The PDK used here is IHP SG13G2 with a modified .lib file: the timing, capacitance and power values were changed, while the .lef, .gds and wire RC files are unchanged. All results below are for the modified .lib, and differ from what the original PDK gives.

`src/rtl/uart_tx_buffer.sv`:
```
// uart_tx_buffer: byte FIFO feeding a UART transmitter one frame at a time.
// A byte is popped in IDLE, announced with a one-cycle tx_start in LAUNCH,
// and held on tx_data through WAIT until tx_done (or the optional watchdog).
module uart_tx_buffer #(
  parameter int DEPTH        = 16,
  parameter int ADDR_W       = 4,
  parameter int DONE_TIMEOUT = 0,
  parameter int TMO_W        = 16
) (
  input  logic              clk,
  input  logic              rst,
  input  logic              wr_en,
  input  logic [7:0]        wr_data,
  input  logic              err_clr,
  input  logic              tx_done,
  output logic              tx_start,
  output logic [7:0]        tx_data,
  output logic              full,
  output logic              empty,
  output logic [ADDR_W:0]   count,
  output logic              busy,
  output logic              overflow,
  output logic              timeout_err
);

  localparam int CW = ADDR_W + 1;
  localparam bit WDT_EN = (DONE_TIMEOUT > 0);
  // Counter value seen during the last permitted WAIT cycle.
  localparam int TMO_LAST_I = WDT_EN ? DONE_TIMEOUT - 1 : 0;
  localparam logic [TMO_W-1:0] TMO_LAST = TMO_LAST_I[TMO_W-1:0];

  typedef enum logic [1:0] {
    S_IDLE   = 2'd0,
    S_LAUNCH = 2'd1,
    S_WAIT   = 2'd2
  } state_e;

  state_e            state_q, state_d;
  logic [7:0]        mem_q [DEPTH];
  logic [ADDR_W-1:0] wr_ptr_q, wr_ptr_d;
  logic [ADDR_W-1:0] rd_ptr_q, rd_ptr_d;
  logic [CW-1:0]     count_q, count_d;
  logic [7:0]        tx_data_q, tx_data_d;
  logic [TMO_W-1:0]  tmo_q, tmo_d;
  logic              ovf_q, ovf_d;
  logic              tmo_err_q, tmo_err_d;
  logic              push, drop, pop, abort;

  // Flags are decoded from the registered count only, so a same-cycle pop
  // never makes room for a write.
  assign full     = (count_q == CW'(DEPTH));
  assign empty    = (count_q == '0);
  assign count    = count_q;
  assign tx_start = (state_q == S_LAUNCH);
  assign busy     = (state_q != S_IDLE);
  assign tx_data  = tx_data_q;
  assign overflow    = ovf_q;
  assign timeout_err = tmo_err_q;

  assign push = wr_en && !full;
  assign drop = wr_en && full;

  // Launch FSM: next state, pop decision and watchdog count.
  always_comb begin
    state_d   = state_q;
    rd_ptr_d  = rd_ptr_q;
    tx_data_d = tx_data_q;
    tmo_d     = '0;
    pop       = 1'b0;
    abort     = 1'b0;
    case (state_q)
      S_IDLE: begin
        if (count_q != '0) begin
          pop       = 1'b1;
          tx_data_d = mem_q[rd_ptr_q];
          rd_ptr_d  = rd_ptr_q + ADDR_W'(1);
          state_d   = S_LAUNCH;
        end
      end
      S_LAUNCH: begin
        // tx_done here belongs to nothing we launched; ignore it.
        state_d = S_WAIT;
      end
      S_WAIT: begin
        if (tx_done) begin
          state_d = S_IDLE;
        end else if (WDT_EN && (tmo_q == TMO_LAST)) begin
          abort   = 1'b1;
          state_d = S_IDLE;
        end else if (WDT_EN) begin
          tmo_d = tmo_q + TMO_W'(1);
        end
      end
      default: state_d = S_IDLE;
    endcase
  end

  // FIFO bookkeeping and sticky error flags (set beats clear).
  always_comb begin
    wr_ptr_d = push ? wr_ptr_q + ADDR_W'(1) : wr_ptr_q;
    count_d  = count_q;
    case ({push, pop})
      2'b10:   count_d = count_q + CW'(1);
      2'b01:   count_d = count_q - CW'(1);
      default: count_d = count_q;
    endcase
    ovf_d = ovf_q;
    if (drop)         ovf_d = 1'b1;
    else if (err_clr) ovf_d = 1'b0;
    tmo_err_d = tmo_err_q;
    if (abort)        tmo_err_d = 1'b1;
    else if (err_clr) tmo_err_d = 1'b0;
  end

  // Control state; everything here is cleared asynchronously.
  always_ff @(posedge clk or negedge rst) begin
    if (!rst) begin
      state_q   <= S_IDLE;
      wr_ptr_q  <= '0;
      rd_ptr_q  <= '0;
      count_q   <= '0;
      tx_data_q <= '0;
      tmo_q     <= '0;
      ovf_q     <= 1'b0;
      tmo_err_q <= 1'b0;
    end else begin
      state_q   <= state_d;
      wr_ptr_q  <= wr_ptr_d;
      rd_ptr_q  <= rd_ptr_d;
      count_q   <= count_d;
      tx_data_q <= tx_data_d;
      tmo_q     <= tmo_d;
      ovf_q     <= ovf_d;
      tmo_err_q <= tmo_err_d;
    end
  end

  // Storage array; no reset, stale bytes are unreachable once count is 0.
  always_ff @(posedge clk) begin
    if (push) mem_q[wr_ptr_q] <= wr_data;
  end

endmodule
```
`config.mk`:
```
export PLATFORM = ihp-sg13g2
export DESIGN_NAME = uart_tx_buffer
export DESIGN_NICKNAME = d
export VERILOG_FILES = /design/src/rtl/uart_tx_buffer.sv
export SDC_FILE = /design/constraint.sdc
export NUM_CORES = 1
export LEC_CHECK = 0
export BUFFER_PORTS_ARGS = -buffer_cell sg13g2_buf_2
export CAP_MARGIN = 20
export CORE_MARGIN = 22
export CORE_UTILIZATION = 54
export CTS_CLUSTER_DIAMETER = 30
export CTS_CLUSTER_SIZE = 6
export DETAILED_ROUTE_END_ITERATION = 12
export GPL_ROUTABILITY_DRIVEN = 0
export HOLD_SLACK_MARGIN = 0.1
export LIB_FILES = /design/modified/sg13g2_stdcell_typ_1p20V_25C.lib
export PLACE_DENSITY = 0.74
export SYNTH_ARGS = -nofsm -noshare
export SYNTH_HDL_FRONTEND = slang
export SYNTH_SLANG_ARGS = --single-unit
```
`constraint.sdc`:
```
create_clock -name clk -period 2.9 [get_ports clk]
set_input_delay 0.435 -clock clk [delete_from_list [all_inputs] [get_ports clk]]
set_output_delay 0.435 -clock clk [all_outputs]
set_load 0.03 [all_outputs]
```
`ihp-sg13g2_excerpts/config.mk`:
```
# Some lines of ihp-sg13g2/config.mk
# A value set with ?= is a default, which the design's own settings replace.
export DONT_USE_CELLS += \
sg13g2_lgcp_1 \
sg13g2_sighold \
sg13g2_slgcp_1 \
sg13g2_dfrbp_2
export IO_PLACER_V ?= Metal2
export IO_PLACER_H ?= Metal3
export CORE_MARGIN ?= 17.5
export PLACE_DENSITY ?= 0.65
export MIN_ROUTING_LAYER    ?= Metal2
export MAX_ROUTING_LAYER    ?= Metal5
```
`ihp-sg13g2_excerpts/tech.lef`:
```
# Some lines of ihp-sg13g2/lef/sg13g2_tech.lef
LAYER Metal1
  TYPE ROUTING ;
  DIRECTION HORIZONTAL ;
  PITCH 0.42 ;
  WIDTH 0.16 ;
END Metal1
LAYER Metal2
  TYPE ROUTING ;
  DIRECTION VERTICAL ;
  PITCH 0.48 ;
  WIDTH 0.20 ;
END Metal2
LAYER Metal3
  TYPE ROUTING ;
  DIRECTION HORIZONTAL ;
  PITCH 0.42 ;
  WIDTH 0.20 ;
END Metal3
LAYER Metal4
  TYPE ROUTING ;
  DIRECTION VERTICAL ;
  PITCH 0.48 ;
  WIDTH 0.20 ;
END Metal4
LAYER Metal5
  TYPE ROUTING ;
  DIRECTION HORIZONTAL ;
  PITCH 0.42 ;
  WIDTH 0.20 ;
END Metal5
# Some lines of ihp-sg13g2/lef/sg13g2_stdcell.lef
SITE CoreSite
  CLASS CORE ;
  SIZE 0.48 BY 3.78 ;
END CoreSite
```
`ihp-sg13g2_excerpts/setRC.tcl`:
```
# Some lines of ihp-sg13g2/setRC.tcl
# kohm/um and pF/um, for estimates until the routed wires are extracted.
set_layer_rc -layer Metal2 -resistance 2.53519E-03 -capacitance 1.69121E-04
set_layer_rc -layer Metal3 -resistance 1.54329E-03 -capacitance 1.82832E-04
set_layer_rc -layer Metal4 -resistance 6.31424E-04 -capacitance 1.66454E-04
set_layer_rc -layer Metal5 -resistance 6.84051E-04 -capacitance 8.57431E-05
set_wire_rc -signal -resistance 2.07259E-03 -capacitance 1.73072E-04
set_wire_rc -clock -resistance 2.48603E-03 -capacitance 1.44812E-04
```
`ihp-sg13g2_excerpts/modified/cells.lib`:
```
/* Modified .lib (not the original IHP SG13G2 values) */
/* An excerpt, not the whole library; the values are the modified ones that the flow read. It holds,
   for a selection of cell families, the type with the most instances after synthesis (run 1). Some
   cells of the worst setup path after layout (run 1) are included. Delay tables are given for some
   arcs of that path, cut to the rows and columns near its slews and loads. Where several tables fit
   an arc's edges, the slowest sets its delay; tables that set no delay on this path are left out.
   The other tables are samples, cut to their first index points. Other cells, attributes and tables
   are omitted. */
/* /design/modified/sg13g2_stdcell_typ_1p20V_25C.lib (modified) */
library (sg13g2_stdcell_typ_1p20V_25C) {
  delay_model : table_lookup;
  capacitive_load_unit (1,pf);
  leakage_power_unit : "1pW";
  time_unit : "1ns";
  voltage_unit : "1V";
  nom_voltage : 1.2;
  power_lut_template (POWER_7x7ds1) {
    variable_1 : input_transition_time;
    variable_2 : total_output_net_capacitance;
  }
  lu_table_template (TIMING_DELAY_7x7ds1) {
    variable_1 : input_net_transition;
    variable_2 : total_output_net_capacitance;
  }
  power_lut_template (passive_POWER_7x1ds1) {
    variable_1 : input_transition_time;
  }
  cell (sg13g2_a22oi_1) {
    area : 10.8486;
    cell_leakage_power : 348.551;
    pin (Y) {
      direction : "output";
      function : "!((A1*A2)+(B1*B2))";
      max_capacitance : 0.3;
      timing () {
        related_pin : "A1";
        timing_sense : negative_unate;
        timing_type : combinational;
        cell_rise (TIMING_DELAY_7x7ds1) {
          index_1 ("0.0186, 0.0966, 0.174");
          index_2 ("0.001, 0.0234");
          values ( \
            "0.0611051, 0.209671", \
            "0.0926916, 0.247307", \
            "0.111475, 0.278634" \
          );
        }
      }
    }
    pin (A1) {
      direction : "input";
      capacitance : 0.0037864;
    }
    pin (A2) {
      direction : "input";
      capacitance : 0.00377674;
    }
    pin (B1) {
      direction : "input";
      capacitance : 0.0037062;
    }
    pin (B2) {
      direction : "input";
      capacitance : 0.00367878;
    }
  }
  cell (sg13g2_and2_1) {
    area : 9.072;
    cell_leakage_power : 211.919;
    pin (X) {
      direction : "output";
      function : "(A*B)";
      max_capacitance : 0.3;
      timing () {
        related_pin : "A";
        timing_sense : positive_unate;
        timing_type : combinational;
        cell_rise (TIMING_DELAY_7x7ds1) {
          index_1 ("0.0186, 0.0966");
          index_2 ("0.001, 0.0234");
          values ( \
            "0.0749162, 0.152643", \
            "0.111291, 0.190117" \
          );
        }
      }
    }
    pin (A) {
      direction : "input";
      capacitance : 0.00264426;
    }
    pin (B) {
      direction : "input";
      capacitance : 0.00263756;
    }
  }
  cell (sg13g2_buf_1) {
    area : 7.2576;
    pin (X) {
      direction : "output";
      function : "A";
      max_capacitance : 0.3;
      timing () {
        related_pin : "A";
        timing_sense : positive_unate;
        timing_type : combinational;
        cell_fall (TIMING_DELAY_7x7ds1) {
          index_1 ("0.3294, 0.6408");
          index_2 ("0.001, 0.0234, 0.039, 0.0648");
          values ( \
            "0.127416, 0.186805, 0.22037, 0.275721", \
            "0.161923, 0.227781, 0.261379, 0.316598" \
          );
        }
      }
    }
    pin (A) {
      direction : "input";
      capacitance : 0.00258026;
    }
  }
  cell (sg13g2_buf_4) {
    area : 14.5152;
    cell_leakage_power : 944.591;
    pin (X) {
      direction : "output";
      function : "A";
      max_capacitance : 1.2;
      internal_power () {
        related_pin : "A";
        rise_power (POWER_7x7ds1) {
          index_1 ("0.0186, 0.0966");
          index_2 ("0.001, 0.0936, 0.156");
          values ( \
            "0.013992, 0.0153734, 0.0154834", \
            "0.013787, 0.0147504, 0.0149885" \
          );
        }
      }
    }
    pin (A) {
      direction : "input";
      capacitance : 0.00422045;
    }
  }
  cell (sg13g2_dfrbpq_1) {
    area : 48.9888;
    cell_leakage_power : 1281.4;
    pin (Q) {
      direction : "output";
      function : "IQ";
      max_capacitance : 0.3;
      timing () {
        related_pin : "CLK";
        timing_sense : non_unate;
        timing_type : rising_edge;
        cell_rise (TIMING_DELAY_7x7ds1) {
          index_1 ("0.0186, 0.0966, 0.174");
          index_2 ("0.001, 0.0234");
          values ( \
            "0.211021, 0.299101", \
            "0.261742, 0.350598", \
            "0.296395, 0.385088" \
          );
        }
      }
    }
    pin (CLK) {
      direction : "input";
      capacitance : 0.00301895;
      internal_power () {
        rise_power (passive_POWER_7x1ds1) {
          index_1 ("0.0186, 0.0966, 0.174");
          values ( \
            "0.00950025, 0.00916803, 0.00919073" \
          );
        }
      }
    }
    pin (D) {
      direction : "input";
      capacitance : 0.00154739;
    }
    pin (RESET_B) {
      direction : "input";
      capacitance : 0.00554446;
    }
    ff (IQ,IQN) {
      clear : "RESET_B'";
      clocked_on : "CLK";
      next_state : "D";
    }
  }
  cell (sg13g2_inv_1) {
    area : 5.4432;
    cell_leakage_power : 144.907;
    pin (Y) {
      direction : "output";
      function : "!(A)";
      max_capacitance : 0.3;
      timing () {
        related_pin : "A";
        timing_sense : negative_unate;
        timing_type : combinational;
        cell_rise (TIMING_DELAY_7x7ds1) {
          index_1 ("0.0186, 0.0966, 0.174");
          index_2 ("0.001, 0.0234");
          values ( \
            "0.0166574, 0.0687665", \
            "0.0322651, 0.103177", \
            "0.040062, 0.130434" \
          );
        }
      }
    }
    pin (A) {
      direction : "input";
      capacitance : 0.00306817;
    }
  }
  cell (sg13g2_mux2_1) {
    area : 18.144;
    cell_leakage_power : 482.824;
    pin (X) {
      direction : "output";
      function : "(!S*A0)+(S*A1)";
      max_capacitance : 0.3;
      timing () {
        related_pin : "S";
        timing_sense : negative_unate;
        timing_type : combinational;
        when : "(A0 * !A1)";
        cell_rise (TIMING_DELAY_7x7ds1) {
          index_1 ("0.0186, 0.0966");
          index_2 ("0.001, 0.0234");
          values ( \
            "0.0855159, 0.136755", \
            "0.110159, 0.161475" \
          );
        }
      }
      internal_power () {
        related_pin : "S";
        rise_power (POWER_7x7ds1) {
          index_1 ("0.0186, 0.0966");
          index_2 ("0.001, 0.0234, 0.039");
          values ( \
            "0.0103475, 0.0107814, 0.0108128", \
            "0.0102434, 0.0106553, 0.0107218" \
          );
        }
      }
    }
    pin (A0) {
      direction : "input";
      capacitance : 0.00322544;
    }
    pin (A1) {
      direction : "input";
      capacitance : 0.00334615;
    }
    pin (S) {
      direction : "input";
      capacitance : 0.00585836;
    }
  }
  cell (sg13g2_nand2_1) {
    area : 7.2576;
    cell_leakage_power : 121.056;
    pin (Y) {
      direction : "output";
      function : "!(A*B)";
      max_capacitance : 0.3;
      timing () {
        related_pin : "A";
        timing_sense : negative_unate;
        timing_type : combinational;
        cell_fall (TIMING_DELAY_7x7ds1) {
          index_1 ("0.0186, 0.0966, 0.174");
          index_2 ("0.0648, 0.108, 0.18");
          values ( \
            "0.328306, 0.525738, 0.854469", \
            "0.375854, 0.573357, 0.902614", \
            "0.422698, 0.620267, 0.949133" \
          );
        }
      }
    }
    pin (A) {
      direction : "input";
      capacitance : 0.00363627;
    }
    pin (B) {
      direction : "input";
      capacitance : 0.00375243;
    }
  }
  cell (sg13g2_nor2_1) {
    area : 7.2576;
    cell_leakage_power : 228.869;
    pin (Y) {
      direction : "output";
      function : "!(A+B)";
      max_capacitance : 0.3;
    }
    pin (A) {
      direction : "input";
      capacitance : 0.0031319;
    }
    pin (B) {
      direction : "input";
      capacitance : 0.00300663;
    }
  }
  cell (sg13g2_nor3_2) {
    area : 16.3296;
    pin (Y) {
      direction : "output";
      function : "!(A+B+C)";
      max_capacitance : 0.6;
      timing () {
        related_pin : "C";
        timing_sense : negative_unate;
        timing_type : combinational;
        cell_rise (TIMING_DELAY_7x7ds1) {
          index_1 ("0.0966, 0.174, 0.3294, 0.6408");
          index_2 ("0.001, 0.0468, 0.078");
          values ( \
            "0.0604888, 0.24607, 0.366086", \
            "0.0728983, 0.2727, 0.392667", \
            "0.0899476, 0.324343, 0.44795", \
            "0.114586, 0.40882, 0.549556" \
          );
        }
      }
    }
    pin (A) {
      direction : "input";
      capacitance : 0.00593248;
    }
    pin (B) {
      direction : "input";
      capacitance : 0.00592435;
    }
    pin (C) {
      direction : "input";
      capacitance : 0.00573901;
    }
  }
  cell (sg13g2_o21ai_1) {
    area : 9.072;
    cell_leakage_power : 214.022;
    pin (Y) {
      direction : "output";
      function : "!((A1+A2)*B1)";
      max_capacitance : 0.3;
      timing () {
        related_pin : "A2";
        timing_sense : negative_unate;
        timing_type : combinational;
        cell_fall (TIMING_DELAY_7x7ds1) {
          index_1 ("0.0966, 0.174");
          index_2 ("0.0234, 0.039");
          values ( \
            "0.160304, 0.222069", \
            "0.187769, 0.252462" \
          );
        }
      }
    }
    pin (A1) {
      direction : "input";
      capacitance : 0.00370871;
    }
    pin (A2) {
      direction : "input";
      capacitance : 0.00367466;
    }
    pin (B1) {
      direction : "input";
      capacitance : 0.00353059;
    }
  }
  cell (sg13g2_or2_1) {
    area : 9.072;
    cell_leakage_power : 315.961;
    pin (X) {
      direction : "output";
      function : "(A+B)";
      max_capacitance : 0.3;
    }
    pin (A) {
      direction : "input";
      capacitance : 0.00348094;
    }
    pin (B) {
      direction : "input";
      capacitance : 0.00323894;
    }
  }
  cell (sg13g2_or4_1) {
    area : 14.5152;
    pin (X) {
      direction : "output";
      function : "(A+B+C+D)";
      max_capacitance : 0.3;
      timing () {
        related_pin : "D";
        timing_sense : positive_unate;
        timing_type : combinational;
        cell_rise (TIMING_DELAY_7x7ds1) {
          index_1 ("0.0966, 0.174, 0.3294");
          index_2 ("0.001, 0.0234, 0.039");
          values ( \
            "0.105891, 0.18131, 0.23019", \
            "0.132082, 0.209085, 0.257852", \
            "0.168968, 0.249649, 0.298369" \
          );
        }
      }
    }
    pin (A) {
      direction : "input";
      capacitance : 0.00364887;
    }
    pin (B) {
      direction : "input";
      capacitance : 0.00352098;
    }
    pin (C) {
      direction : "input";
      capacitance : 0.00347479;
    }
    pin (D) {
      direction : "input";
      capacitance : 0.00335903;
    }
  }
  cell (sg13g2_tiehi) {
    area : 7.2576;
    cell_leakage_power : 121.939;
    pin (L_HI) {
      direction : "output";
      function : "1";
    }
  }
  cell (sg13g2_xnor2_1) {
    area : 14.5152;
    cell_leakage_power : 338.895;
    pin (Y) {
      direction : "output";
      function : "!(A^B)";
      max_capacitance : 0.3;
      timing () {
        related_pin : "A";
        timing_sense : non_unate;
        timing_type : combinational;
        cell_rise (TIMING_DELAY_7x7ds1) {
          index_1 ("0.0186, 0.0966");
          index_2 ("0.001, 0.0234");
          values ( \
            "0.0533082, 0.182687", \
            "0.080299, 0.214211" \
          );
        }
      }
    }
    pin (A) {
      direction : "input";
      capacitance : 0.0081516;
    }
    pin (B) {
      direction : "input";
      capacitance : 0.00737805;
    }
  }
}
```
(results with the modified .lib)
## Cells and area after synthesis (run 1), for the excerpt's cell types

Cells by type:

| library cell | count | area of all instances (µm²) |
|---|---|---|
| dfrbpq_1 | 152 | 7446.3 |
| mux2_1 | 141 | 2558.3 |
| buf_4 | 20 | 290.3 |
| o21ai_1 | 14 | 127.0 |
| buf_1 | 14 | 101.6 |
| nand2_1 | 13 | 94.3 |
| inv_1 | 13 | 70.8 |
| nor2_1 | 11 | 79.8 |
| a22oi_1 | 7 | 75.9 |
| xnor2_1 | 6 | 87.1 |
| and2_1 | 4 | 36.3 |
| nor3_2 | 2 | 32.7 |
| or2_1 | 2 | 18.1 |
| or4_1 | 1 | 14.5 |
| tiehi | 1 | 7.3 |
| other types (20) | 96 | 2019.4 |
| total | 497 | 13059.8 |

## Slew, load and delay along the final worst setup path (run 1)

With extracted wires. A load is pins plus wire; the timer also models wire resistance, so a delay can differ from the table's value at that load.

| launch | value |
|---|---|
| kind | reg2reg |
| launch clock arrival | 0.3691 ns |

Arc by arc:

| library cell | timing arc | transitions | wire delay to the input (ns) | input slew (ns) | fanout | load capacitance (pF) | arc delay (ns) | arrival at the output (ns) |
|---|---|---|---|---|---|---|---|---|
| dfrbpq_1 | CLK to Q | rise to rise | 0.0000 | 0.0234 | 3 | 0.0144 | 0.2667 | 0.6358 |
| buf_1 | A to X | rise to rise | 0.0001 | 0.0902 | 7 | 0.0355 | 0.1727 | 0.8086 |
| or4_1 | D to X | rise to rise | 0.0004 | 0.1442 | 6 | 0.0310 | 0.2218 | 1.0307 |
| o21ai_1 | A2 to Y | rise to fall | 0.0005 | 0.1500 | 5 | 0.0376 | 0.2367 | 1.2678 |
| nor3_2 | C to Y | fall to rise | 0.0009 | 0.2178 | 4 | 0.0220 | 0.1738 | 1.4425 |
| nand2_1 | A to Y | rise to fall | 0.0002 | 0.1642 | 6 | 0.0733 | 0.4544 | 1.8972 |
| buf_1 | A to X | fall to fall | 0.0014 | 0.4685 | 3 | 0.0241 | 0.2064 | 2.1049 |
| mux2_1 | S to X | fall to rise | 0.0006 | 0.0832 | 1 | 0.0029 | 0.1102 | 2.2157 |

| end of the path | value |
|---|---|
| data arrival time | 2.2157 ns |
| required time | 3.1111 ns |
| setup slack | 0.8954 ns |

(results with the modified .lib)
==> qor.yml, run 1 <==
outcome: "complete, but fails checks"
violations: "fanout limit"
routedWlPerCell_um: 31.82
root_buffer: "buf_8"
grt_antenna_before_repair: 0
cts_buffers: 49
r2r_slack_ps: 900
cts_hold_buf: 0
firstDrtPassIters: 4
hold_path_end: "mem_q[0][7]"
die_w_um: 199.5
layout.nets: 704
io_buffers: 30
ir_drop_mv: 11.31
switchingPower_mw: 2.263
r2r_cells: 7
drt_iter0_markers: 177
core_area_sq_mm: 0.02344
p_seq_share_pct: 47.3
hold_path_depth: 2
drive_gt1_share_pct: 12.63
skew_ps: 7.899
grt_start_max_net_pins: 17
min_period_ps: 2005
clock.fmax_ghz: 0.4988
ys_ff_latch: 152
hold_class: "input port to register"
synthXorXnorAreaFrac_pct: 1.111
holdWs_ps: 252.4
sw_frac_of_total_pct: 26.02
h-tree-depth: 5
arrival_ps: 2220
clkPwrFrac_pct: 23.8
setup_violations: 0
synth_flop_cell: "dfrbpq_1"
grt_pass1_wl_mm: 34.11
clock_sinks: 152
stdcell_count: 697
num_vias: 4304
cts_setup_buffers: 0
rr_endpoint: "mem_q[0][6]"
path_max_fanout: 7
drv_fanout: 1
synth-compound-area-share_pct: 2.110
hold_start: "wr_data[7]"
leakagePower_nw: 1380
place_inst: 640
synth_comb_area_leader: "multiplexers"
path_class: "register to register"
dp_hpwl_mm: 15.69
routed-wl-metal3_mm: 10.07
drcViolationCount: 0
end_kind: "register"
clk_pin_slew_ps: 20
critPathRequiredTime_ps: 3110
max_stage_delay_ps: 450
crit-reg2reg-launch: "count[0]"
rsz0062_at_grt: "no"
synth-simple-area-share_pct: 4.362
die-height_um: 199.5
intPower_mw: 6.432
muxShareOfSynthArea_pct: 29.22
clockBufferDepth: 3
routed_wirelength_mm: 22.18
slowest_stage: "nand2_1"
pwr-share-comb_pct: 28.9
cts_tree: "built"
insertion_delay_ps: 370
ys_seq_area_share_pct: 57.02
p_per_area_mw_per_mm2: 565.1
rows: 40
cp_cell_sequence: "buf_1 > or4_1 > o21ai_1 > nor3_2 > nand2_1 > buf_1 > mux2_1"
netlist_area_sq_mm: 0.01306
dieArea_sq_mm: 0.03981
wl_metal2_mm: 11.39
ant_nets: 0
cp_common_cell: "buf_1"
synth_cell_types: 35
viasPerCell: 6.175
synth_cells: 497
wl_metal4_um: 714
worstMarginPinSlew_ps: 688.2
overflow: 0
boundaryPins: 32
cts_resized: 0
avgSynthCellArea_sq_um: 26.28
fin_crit_sh_pct: 69.13
slew_headroom_pct: 72.55
fin_tns_setup_ps: 0
finalHoldViolCount: 0
drv_cap: 0
synth_warnings: 1
taps: 0
start_util_pct: 55.71
first_global_vias: 4654
start_kind: "register"
antenna-diode-count: 0
slew_viol_final: 0
area_delta_synth_final_pct: 17.82
grt_usage_pct: 7.719
## metrics by stage
step	total power, mW	setup slack [ps]	utilization, %	area [sq um]
after floorplan	6.107	1342	-	13980
after global placement	6.562	909.1	59.04	13840
after detailed placement	6.647	862.3	59.04	13840
after CTS	8.741	891.8	65.64	15390
after global routing	9.070	706.0	65.64	15390
final	8.696	895.4	65.64	15390
## area by class of cell
type | count | area [sq um]
fill | 1026 | 8054
sequential | 152 | 7446
multi-input combinational | 274 | 4806
clock buffer | 49 | 1504
tie | 129 | 936.2
timing repair buffer | 72 | 580.6
inverter | 13 | 70.76
clock inverter | 8 | 43.55
## synth_stat cells (all sizes together) (6+ instances only)
cell	count	area [sq um]
mux4	33	1257
nor3	6	68.95
dlygate4sd2	8	116.1
nor2	12	90.72
a22oi	7	75.94
o21ai	14	127.0
mux2	141	2558
nand2	14	105.2
xnor2	6	87.09
nand3	9	81.65
inv	13	70.76
buf	48	606.0
dfrbpq	152	7446
## sequential cells by signal (all words and copies together) (netlist names)
| signal | cells |
|---|---|
| mem_q | 128 |
| state_q | 2 |
| count | 5 |
| tx_data | 8 |
| overflow | 1 |
| wr_ptr_q | 4 |
| rd_ptr_q | 4 |
## how the worst max path moves through the flow
| stage | slack (ps) | endpoint | startpoint |
|---|---|---|---|
| 3_5_place_dp | 860 | mem_q[15][2] | wr_en |
| 3_3_place_gp | 910 | mem_q[15][0] | wr_en |
| 5_1_grt | 710 | mem_q[0][6] | count[0] |
| 2_1_floorplan | 1340 | mem_q[1][5] | count[1] |
| 6_report | 900 | mem_q[0][6] | count[0] |
| 4_1_cts | 890 | mem_q[0][6] | count[0] |
## layout by cell type (no fill, tap or decap), types with 5 or more instances in the layout
cell,synthesis,routed
buf_16,0,16
nor2_1,11,11
mux2_1,141,141
mux4_1,33,33
buf_1,14,40
inv_1,13,21
dfrbpq_1,152,152
xnor2_1,6,6
buf_8,6,33
buf_2,8,32
nand3_1,9,9
a21oi_1,5,5
tiehi,1,128
nand2_1,13,13
o21ai_1,14,14
nor2b_1,5,5
a22oi_1,7,7
## cell families (layout without fill, tap and decap cells)
kind of cell	count (synthesis)	count (layout)
multiplexers	174	174
other	2	129
AO/OA/AOI/OAI	28	28
XOR/XNOR	10	10
flip-flops	152	152
AND/OR/NAND/NOR	62	62
buffers and inverters	69	142
## worst max-delay path, delay by kind of cell (launching register included)
| family | cells | cell delay (ps) |
|---|---|---|
| simple gates | 3 | 840 |
| buf+inv | 2 | 380 |
| flops | 1 | 270 |
| compound gates | 1 | 240 |
| mux | 1 | 110 |
## power by group through the flow
| stage | Clock [mW] | Sequential [mW] | Combinational, mW |
|---|---|---|---|
| CTS | 2.08 | 4.12 | 2.53 |
| finish | 2.07 | 4.11 | 2.52 |
| floorplan | 0 | 3.99 | 2.12 |
| detailed placement | 0 | 4.13 | 2.51 |
| global route | 2.19 | 4.19 | 2.69 |
| global placement | 0 | 4.10 | 2.46 |
## per-layer routing
layer | track usage (%) | up-vias | share of wire (%)
Metal5 | 0 | - | 0
Metal4 | 0 | 0 | 3.2
Metal3 | 12.43 | 80 | 45
Metal2 | 19.20 | 2027 | 51
Metal1 | - | 2197 | -
Note: power is estimated with default switching activity, not from simulation.
==> run 2, diff against run 1 <==
Settings changed: ABC_AREA set to 1.
Clock period 2.9 ns to 2 ns, I/O delays scaled along.
(results with the modified .lib)
==> run 2 against run 1 <==
  * The flow still finishes with violations (fanout limit)
  * Core utilization grew 0.87 points
  * Flip-flop and latch count is the same
  * First-iteration DRC count grew 97%
  * Sequential power grew 46%
  * Sequential share of layout area shrank 1.9 points
  * Critical endpoint is now mem_q[11][3]
  * Largest power group unchanged
==> qor.yml, run 2 <==
outcome: "complete, but fails checks"  # unchanged
violations: "fanout limit"  # unchanged
r2r_slack_ps: 270  # was 900 ps
dp_slack_ps: 291.0  # was 862.3 ps
ir_drop_mv: 12.43  # was 11.31 mV
rows: 41  # was 40
min_period_ps: 1732  # was 2005 ps
hold_start: "wr_en"  # was wr_data[7]
clk_pin_slew_ps: 30  # was 20 ps
leakagePower_nw: 1369  # was 1380 nW
drt_iter0_markers: 349  # was 177
cts_buffers: 49  # unchanged
dieArea_sq_mm: 0.03994  # was 0.03981 sq mm
core_area_sq_mm: 0.02410  # was 0.02344 sq mm
arrival_ps: 1950  # was 2220 ps
multiInputGateArea_sq_mm: 0.004828  # was 0.004806 sq mm
boundaryPins: 32  # unchanged
r2r_cells: 13  # was 7
largest-register: "mem_q"  # unchanged
insertion_delay_ps: 380  # was 370 ps
synth_common_cells: "nor2_1, dfrbpq_1, a21oi_1"  # was dfrbpq_1, mux2_1, mux4_1
overflow: 0  # unchanged
end_kind: "register"  # unchanged
synth_cell_types: 28  # was 35
io_buffers: 30  # unchanged
avgSynthCellArea_sq_um: 16.11  # was 26.28 sq um
crit-reg2reg-launch: "count[3]"  # was count[0]
grt_antenna_before_repair: 0  # unchanged
rr_endpoint: "mem_q[11][3]"  # was mem_q[0][6]
ant_nets: 0  # unchanged
synth_most_common_cell: "nor2_1"  # was dfrbpq_1
ys_seq_area_share_pct: 56.77  # was 57.02%
clockBufferDepth: 3  # unchanged
root_buffer: "buf_8"  # unchanged
wl_metal4_mm: 1.268  # was 714 um
rsz0062_at_grt: "no"  # unchanged
worst_slack_ps: 267.6  # was 895.4 ps
ys_ff_latch: 152  # unchanged
grt_usage_pct: 8.972  # was 7.719%
clock_sinks: 152  # unchanged
yosysTopAreaCell: "dfrbpq_1"  # unchanged
h-tree-depth: 5  # unchanged
grt_start_max_net_pins: 17  # unchanged
cts_tree: "built"  # unchanged
drv_fanout: 1  # unchanged
synth_cells: 814  # was 497
layout.nets: 1071  # was 704
synth.area.top_cells: "dfrbpq_1, nor2_1, a21oi_1"  # was dfrbpq_1, mux2_1, mux4_1
antenna-diode-count: 0  # unchanged
drcViolationCount: 0  # unchanged
slew_headroom_pct: 88.73  # was 72.55%
first_global_vias: 6272  # was 4654
n_fill_cell: 1183  # was 1026
finalHoldViolCount: 0  # unchanged
worstMarginPinSlew_ps: 282.7  # was 688.2 ps
netlist_area_sq_mm: 0.01312  # was 0.01306 sq mm
slew_viol_final: 0  # unchanged
cts_setup_buffers: 0  # unchanged
grt_pass1_wl_mm: 40.67  # was 34.11 mm
cts_resized: 0  # unchanged
final_cell_mix: "nor2_1, dfrbpq_1, a21oi_1, tiehi, buf_1"  # was dfrbpq_1, mux2_1, tiehi, buf_1
clock.fmax_ghz: 0.5772  # was 0.4988 GHz
drive_gt1_share_pct: 11.28  # was 12.63%
die-height_um: 199.9  # was 199.5 um
taps: 0  # unchanged
p_per_area_mw_per_mm2: 784.0  # was 565.1 mW/mm^2
drv_cap: 0  # unchanged
ff_latch_area_sq_mm: 0.007446  # unchanged
routed_wirelength_mm: 25.93  # was 22.18 mm
area_delta_synth_final_pct: 22.22  # was 17.82%
fin_crit_sh_pct: 86.62  # was 69.13%
routedWlPerCell_um: 24.37  # was 31.82 um
die_w_um: 199.9  # was 199.5 um
dp_hpwl_mm: 19.43  # was 15.69 mm
start_util_pct: 54.42  # was 55.71%
path_max_fanout: 8  # was 7
start_kind: "register"  # unchanged
wl_metal2_mm: 13.00  # was 11.39 mm
hold_path_depth: 3  # was 2
critPathRequiredTime_ps: 2210  # was 3110 ps
yosys.area.top_type_share_pct: 56.77  # was 57.02%
routed-wl-metal3_mm: 11.64  # was 10.07 mm
setup_violations: 0  # unchanged
fin_tns_setup_ps: 0  # unchanged
synth_warnings: 1  # unchanged
firstDrtPassIters: 4  # unchanged
num_vias: 6136  # was 4304
skew_ps: 27.28  # was 7.899 ps
synth_flop_cell: "dfrbpq_1"  # unchanged
hold_class: "input port to register"  # unchanged
largest_reg_flops: 128  # unchanged
mostFrequentLayoutCell: "nor2_1"  # was dfrbpq_1
path_class: "register to register"  # unchanged
hold_path_end: "overflow"  # was mem_q[0][7]
viasPerCell: 5.767  # was 6.175
==> run 2: final cells by class <==
class,instances,share of cell area [%]
Clock buffer,49,9.383
Clock inverter,8,0.2716
Inverter,59,2.083
Multi-Input combinational cell,552,30.12
Sequential cell,152,46.45
Tie cell,129,5.840
Timing Repair Buffer,115,5.852
==> run 2: worst max-delay path: stages, from the launching register on <==
cell      delay, ps
dfrbpq_1        360
nor2_2           80
nand2_2          60
nor2_2           40
nor2_2          100
inv_2            70
nor2_2          100
inv_2            80
nor2_2          140
buf_2           120
buf_1           180
buf_1           120
nor2_1           30
a21oi_1          70
==> run 2: power by group <==
part	total (mW)	switching [mW]	internal, mW
Combinational	3.58	2.31	1.27
Sequential	5.99	0.645	5.34
Clock	3.00	1.13	1.86
Total	12.6	4.09	8.48
==> run 2: worst max-delay path by stage <==
stage,from,to,cells past startpoint
5_1_grt,count[3],mem_q[11][3],13
4_1_cts,count[3],mem_q[11][3],13
3_5_place_dp,count[3],mem_q[11][3],13
3_3_place_gp,rd_ptr_q[0],tx_data[2],9
2_1_floorplan,count[3],count[4],12
6_report,count[3],mem_q[11][3],13
==> run 2: per-stage QoR <==
stage | instance area, sq um | hold slack (ps) | std cells | power [mW] | utilization (%)
floorplan | 14040 | 338.9 | 941 | 8.411 | -
global placement | 14430 | 355.8 | 1003 | 9.420 | 59.85
detailed placement | 14430 | 362.8 | 1004 | 9.524 | 59.88
CTS | 16000 | 109.1 | 1062 | 12.57 | 66.37
global route | 16030 | 103.6 | 1064 | 13.27 | 66.51
finish | 16030 | 139.5 | 1064 | 12.57 | 66.51
==> run 2: metal layers <==
metal | part of all wire, % | vias up | GRT usage (%)
Metal5 | 0.081 | - | 0
Metal4 | 4.9 | 3 | 0.3382
Metal2 | 50 | 2807 | 22.23
Metal3 | 45 | 155 | 14.25
Metal1 | - | 3171 | -
==> run 2: cells by family (layout without fill, tap and decap cells) <==
| kind of cell | after synthesis | in the layout | synth area share, % |
|---|---|---|---|
| XOR/XNOR | 9 | 9 | 0.9960 |
| other | 2 | 129 | 0.1107 |
| buffers and inverters | 108 | 231 | 6.308 |
| AO/OA/AOI/OAI | 184 | 184 | 13.28 |
| flip-flops | 152 | 152 | 56.77 |
| AND/OR/NAND/NOR | 359 | 359 | 22.53 |
==> run 2: what timing repair did <==
action	in CTS	in global routing
setup endpoints to repair	0	0
hold buffers	1	2
hold endpoints to repair	1	5
==> run 3, diff against run 2 <==
Settings changed: CORE_UTILIZATION 54 to 51, PLACE_DENSITY 0.74 to 0.71.
(results with the modified .lib)
==> run 3 against run 2 <==
  * The flow still finishes with violations (fanout limit)
  * First-iteration DRC count down 4.0%
  * Combinational power about the same
  * Cell area down 0.34%
  * Flip-flop and latch count is the same
  * Die area rose by 4.6%
  * Worst setup slack better by 95 ps
  * Core utilization down 3.6 points
  * Global-route usage decreased by 0.52 points
  * Critical path depth is 2 lower
  * Largest cell class unchanged
  * Highest routed layer unchanged
==> qor.yml, run 3 (synthesis results as in run 2) <==
wl_metal2_mm: 12.74  # was 13.00 mm
hold_class: "input port to register"  # unchanged
final_cell_mix: "nor2_1, dfrbpq_1, a21oi_1, tiehi, buf_1"  # unchanged
outcome: "complete, but fails checks"  # unchanged
cts_buffers: 49  # unchanged
antenna-diode-count: 0  # unchanged
finalHoldViolCount: 0  # unchanged
insertion_delay_ps: 370  # was 380 ps
start_util_pct: 51.69  # was 54.42%
root_buffer: "buf_8"  # unchanged
critical-path-top-delay-family: "simple AND/OR/NAND/NOR gates"  # was buffers and inverters
cp_cell_sequence: "nor2_2 > nand2_2 > nor2_2 > nor2_2 > inv_2 > nor3_1 > inv_1 > nor2_2 > buf_1 > nor2_1 > a21oi_1"  # was nor2_2 > nand2_2 > nor2_2 > nor2_2 > inv_2 > nor2_2 > inv_2 > nor2_2 > buf_2 > buf_1 > buf_1 > nor2_1 > a21oi_1
drcViolationCount: 0  # unchanged
area_delta_synth_final_pct: 21.80  # was 22.22%
skew_ps: 6.999  # was 27.28 ps
firstDrtPassIters: 4  # unchanged
clock_sinks: 152  # unchanged
taps: 0  # unchanged
drv_cap: 0  # unchanged
clk_pin_slew_ps: 30  # about the same
viasPerCell: 5.729  # was 5.767
slew_headroom_pct: 89.80  # was 88.73%
start_kind: "register"  # unchanged
h-tree-depth: 5  # unchanged
fin_crit_sh_pct: 81.88  # was 86.62%
grt_start_max_net_pins: 17  # unchanged
die_w_um: 204.4  # was 199.9 um
layout.nets: 1069  # was 1071
final_util_pct: 62.96  # was 66.51%
routedWlPerCell_um: 24.11  # was 24.37 um
die-height_um: 204.4  # was 199.9 um
mostFrequentLayoutCell: "nor2_1"  # unchanged
grt_usage_pct: 8.448  # was 8.972%
dp_hpwl_mm: 19.28  # was 19.43 mm
dieArea_sq_mm: 0.04177  # was 0.03994 sq mm
min_period_ps: 1638  # was 1732 ps
arrival_ps: 1830  # was 1950 ps
cts_tree: "built"  # unchanged
worst_slack_ps: 362.5  # was 267.6 ps
setup_violations: 0  # unchanged
grt_antenna_before_repair: 0  # unchanged
cp_common_cell: "nor2_2"  # unchanged
place_inst: 1004  # unchanged
worstMarginPinSlew_ps: 255.8  # was 282.7 ps
first_global_vias: 6133  # was 6272
end_kind: "register"  # unchanged
clock.fmax_ghz: 0.6107  # was 0.5772 GHz
routed-wl-metal3_mm: 11.95  # was 11.64 mm
dp_slack_ps: 397.7  # was 291.0 ps
ir_drop_mv: 15.50  # was 12.43 mV
drt_iter0_markers: 335  # was 349
drv_fanout: 1  # unchanged
violations: "fanout limit"  # unchanged
routed_wirelength_mm: 25.60  # was 25.93 mm
p_per_area_mw_per_mm2: 785.5  # was 784.0 mW/mm^2
hold_path_depth: 3  # unchanged
cp_num_buf_inv: 3  # was 5
drive_gt1_share_pct: 10.92  # was 11.28%
io_buffers: 30  # unchanged
num_vias: 6084  # was 6136
overflow: 0  # unchanged
rows: 42  # was 41
rsz0062_at_grt: "no"  # unchanged
path_max_fanout: 6  # was 8
core_area_sq_mm: 0.02538  # was 0.02410 sq mm
wl_metal4_um: 887  # was 1.268 mm
ant_nets: 0  # unchanged
critPathRequiredTime_ps: 2190  # was 2210 ps
cp.depth: 11  # was 13
max_stage_delay_ps: 350  # was 360 ps
path_class: "register to register"  # unchanged
largest_reg_flops: 128  # unchanged
cts_setup_buffers: 0  # unchanged
largest-register: "mem_q"  # unchanged
grt_pass1_wl_mm: 40.52  # was 40.67 mm
leakagePower_nw: 1538  # was 1369 nW
boundaryPins: 32  # unchanged
slew_viol_final: 0  # unchanged
clockBufferDepth: 3  # unchanged
fin_tns_setup_ps: 0  # unchanged
slowest_stage: "dfrbpq_1"  # unchanged
p_total_mw: 12.55  # was 12.57 mW
stdcell_count: 1062  # was 1064
r2r_cells: 11  # was 13
==> run 3: changes by cell type in the layout (fill, tap and decap cells not counted), sizes merged <==
cell and change:
dlygate4sd3 -2
==> run 3: layout make-up <==
cell class | instances | area, sq um
tie | 129 | 936.2
clock buffer | 49 | 1504
timing repair buffer | 113 | 883.6
clock inverter | 8 | 43.55
inverter | 59 | 333.9
multi-input combinational | 552 | 4828
fill | 1285 | 9400
sequential | 152 | 7446
==> run 3: power breakdown <==
part / switching (mW) / internal (mW)
sequential: 0.610 / 5.34
clock: 1.13 / 1.86
combinational: 2.33 / 1.27
==> run 3: worst paths after layout <==
path | from | endpoint | slack (ps)
max in group asynchronous | rst | rd_ptr_q[0] | 1430
worst min register to register | mem_q[11][1] | mem_q[11][1] | 360
worst max-delay path | count[3] | mem_q[5][1] | 360
worst min-delay path | wr_data[5] | mem_q[6][5] | 140
worst max register to register | count[3] | mem_q[5][1] | 360
min in group asynchronous | rst | tx_data[4] | 220
==> run 3: worst register-to-register path: stages (launching register included) <==
cell and delay [ps]:
dfrbpq_1 350, nor2_2 70, nand2_2 60, nor2_2 50, nor2_2 110, inv_2 70
nor3_1 90, inv_1 130, nor2_2 170, buf_1 180, nor2_1 70, a21oi_1 90
==> run 3: what timing repair did <==
item | in CTS | in global routing
hold endpoints to repair | 1 | 0
gates resized for setup | 0 | 0
hold buffers | 1 | 0
==> run 3: per-stage QoR <==
stage                     instance area (sq um)  hold slack [ps]
after floorplan                           14040            338.9
after global placement                    14410            351.1
after detailed placement                  14410            355.7
after CTS                                 15980            111.3
after global routing                      15980            116.1
final                                     15980            138.6
==> run 3: layer usage <==
layer   up-vias  part of all wire [%]  global-route usage, %
Metal1     3160                     -                      -
Metal2     2803                    50                  20.23
Metal3      119                    47                  14.00
Metal4        2                   3.5                 0.2553
Metal5        -                 0.082                      0
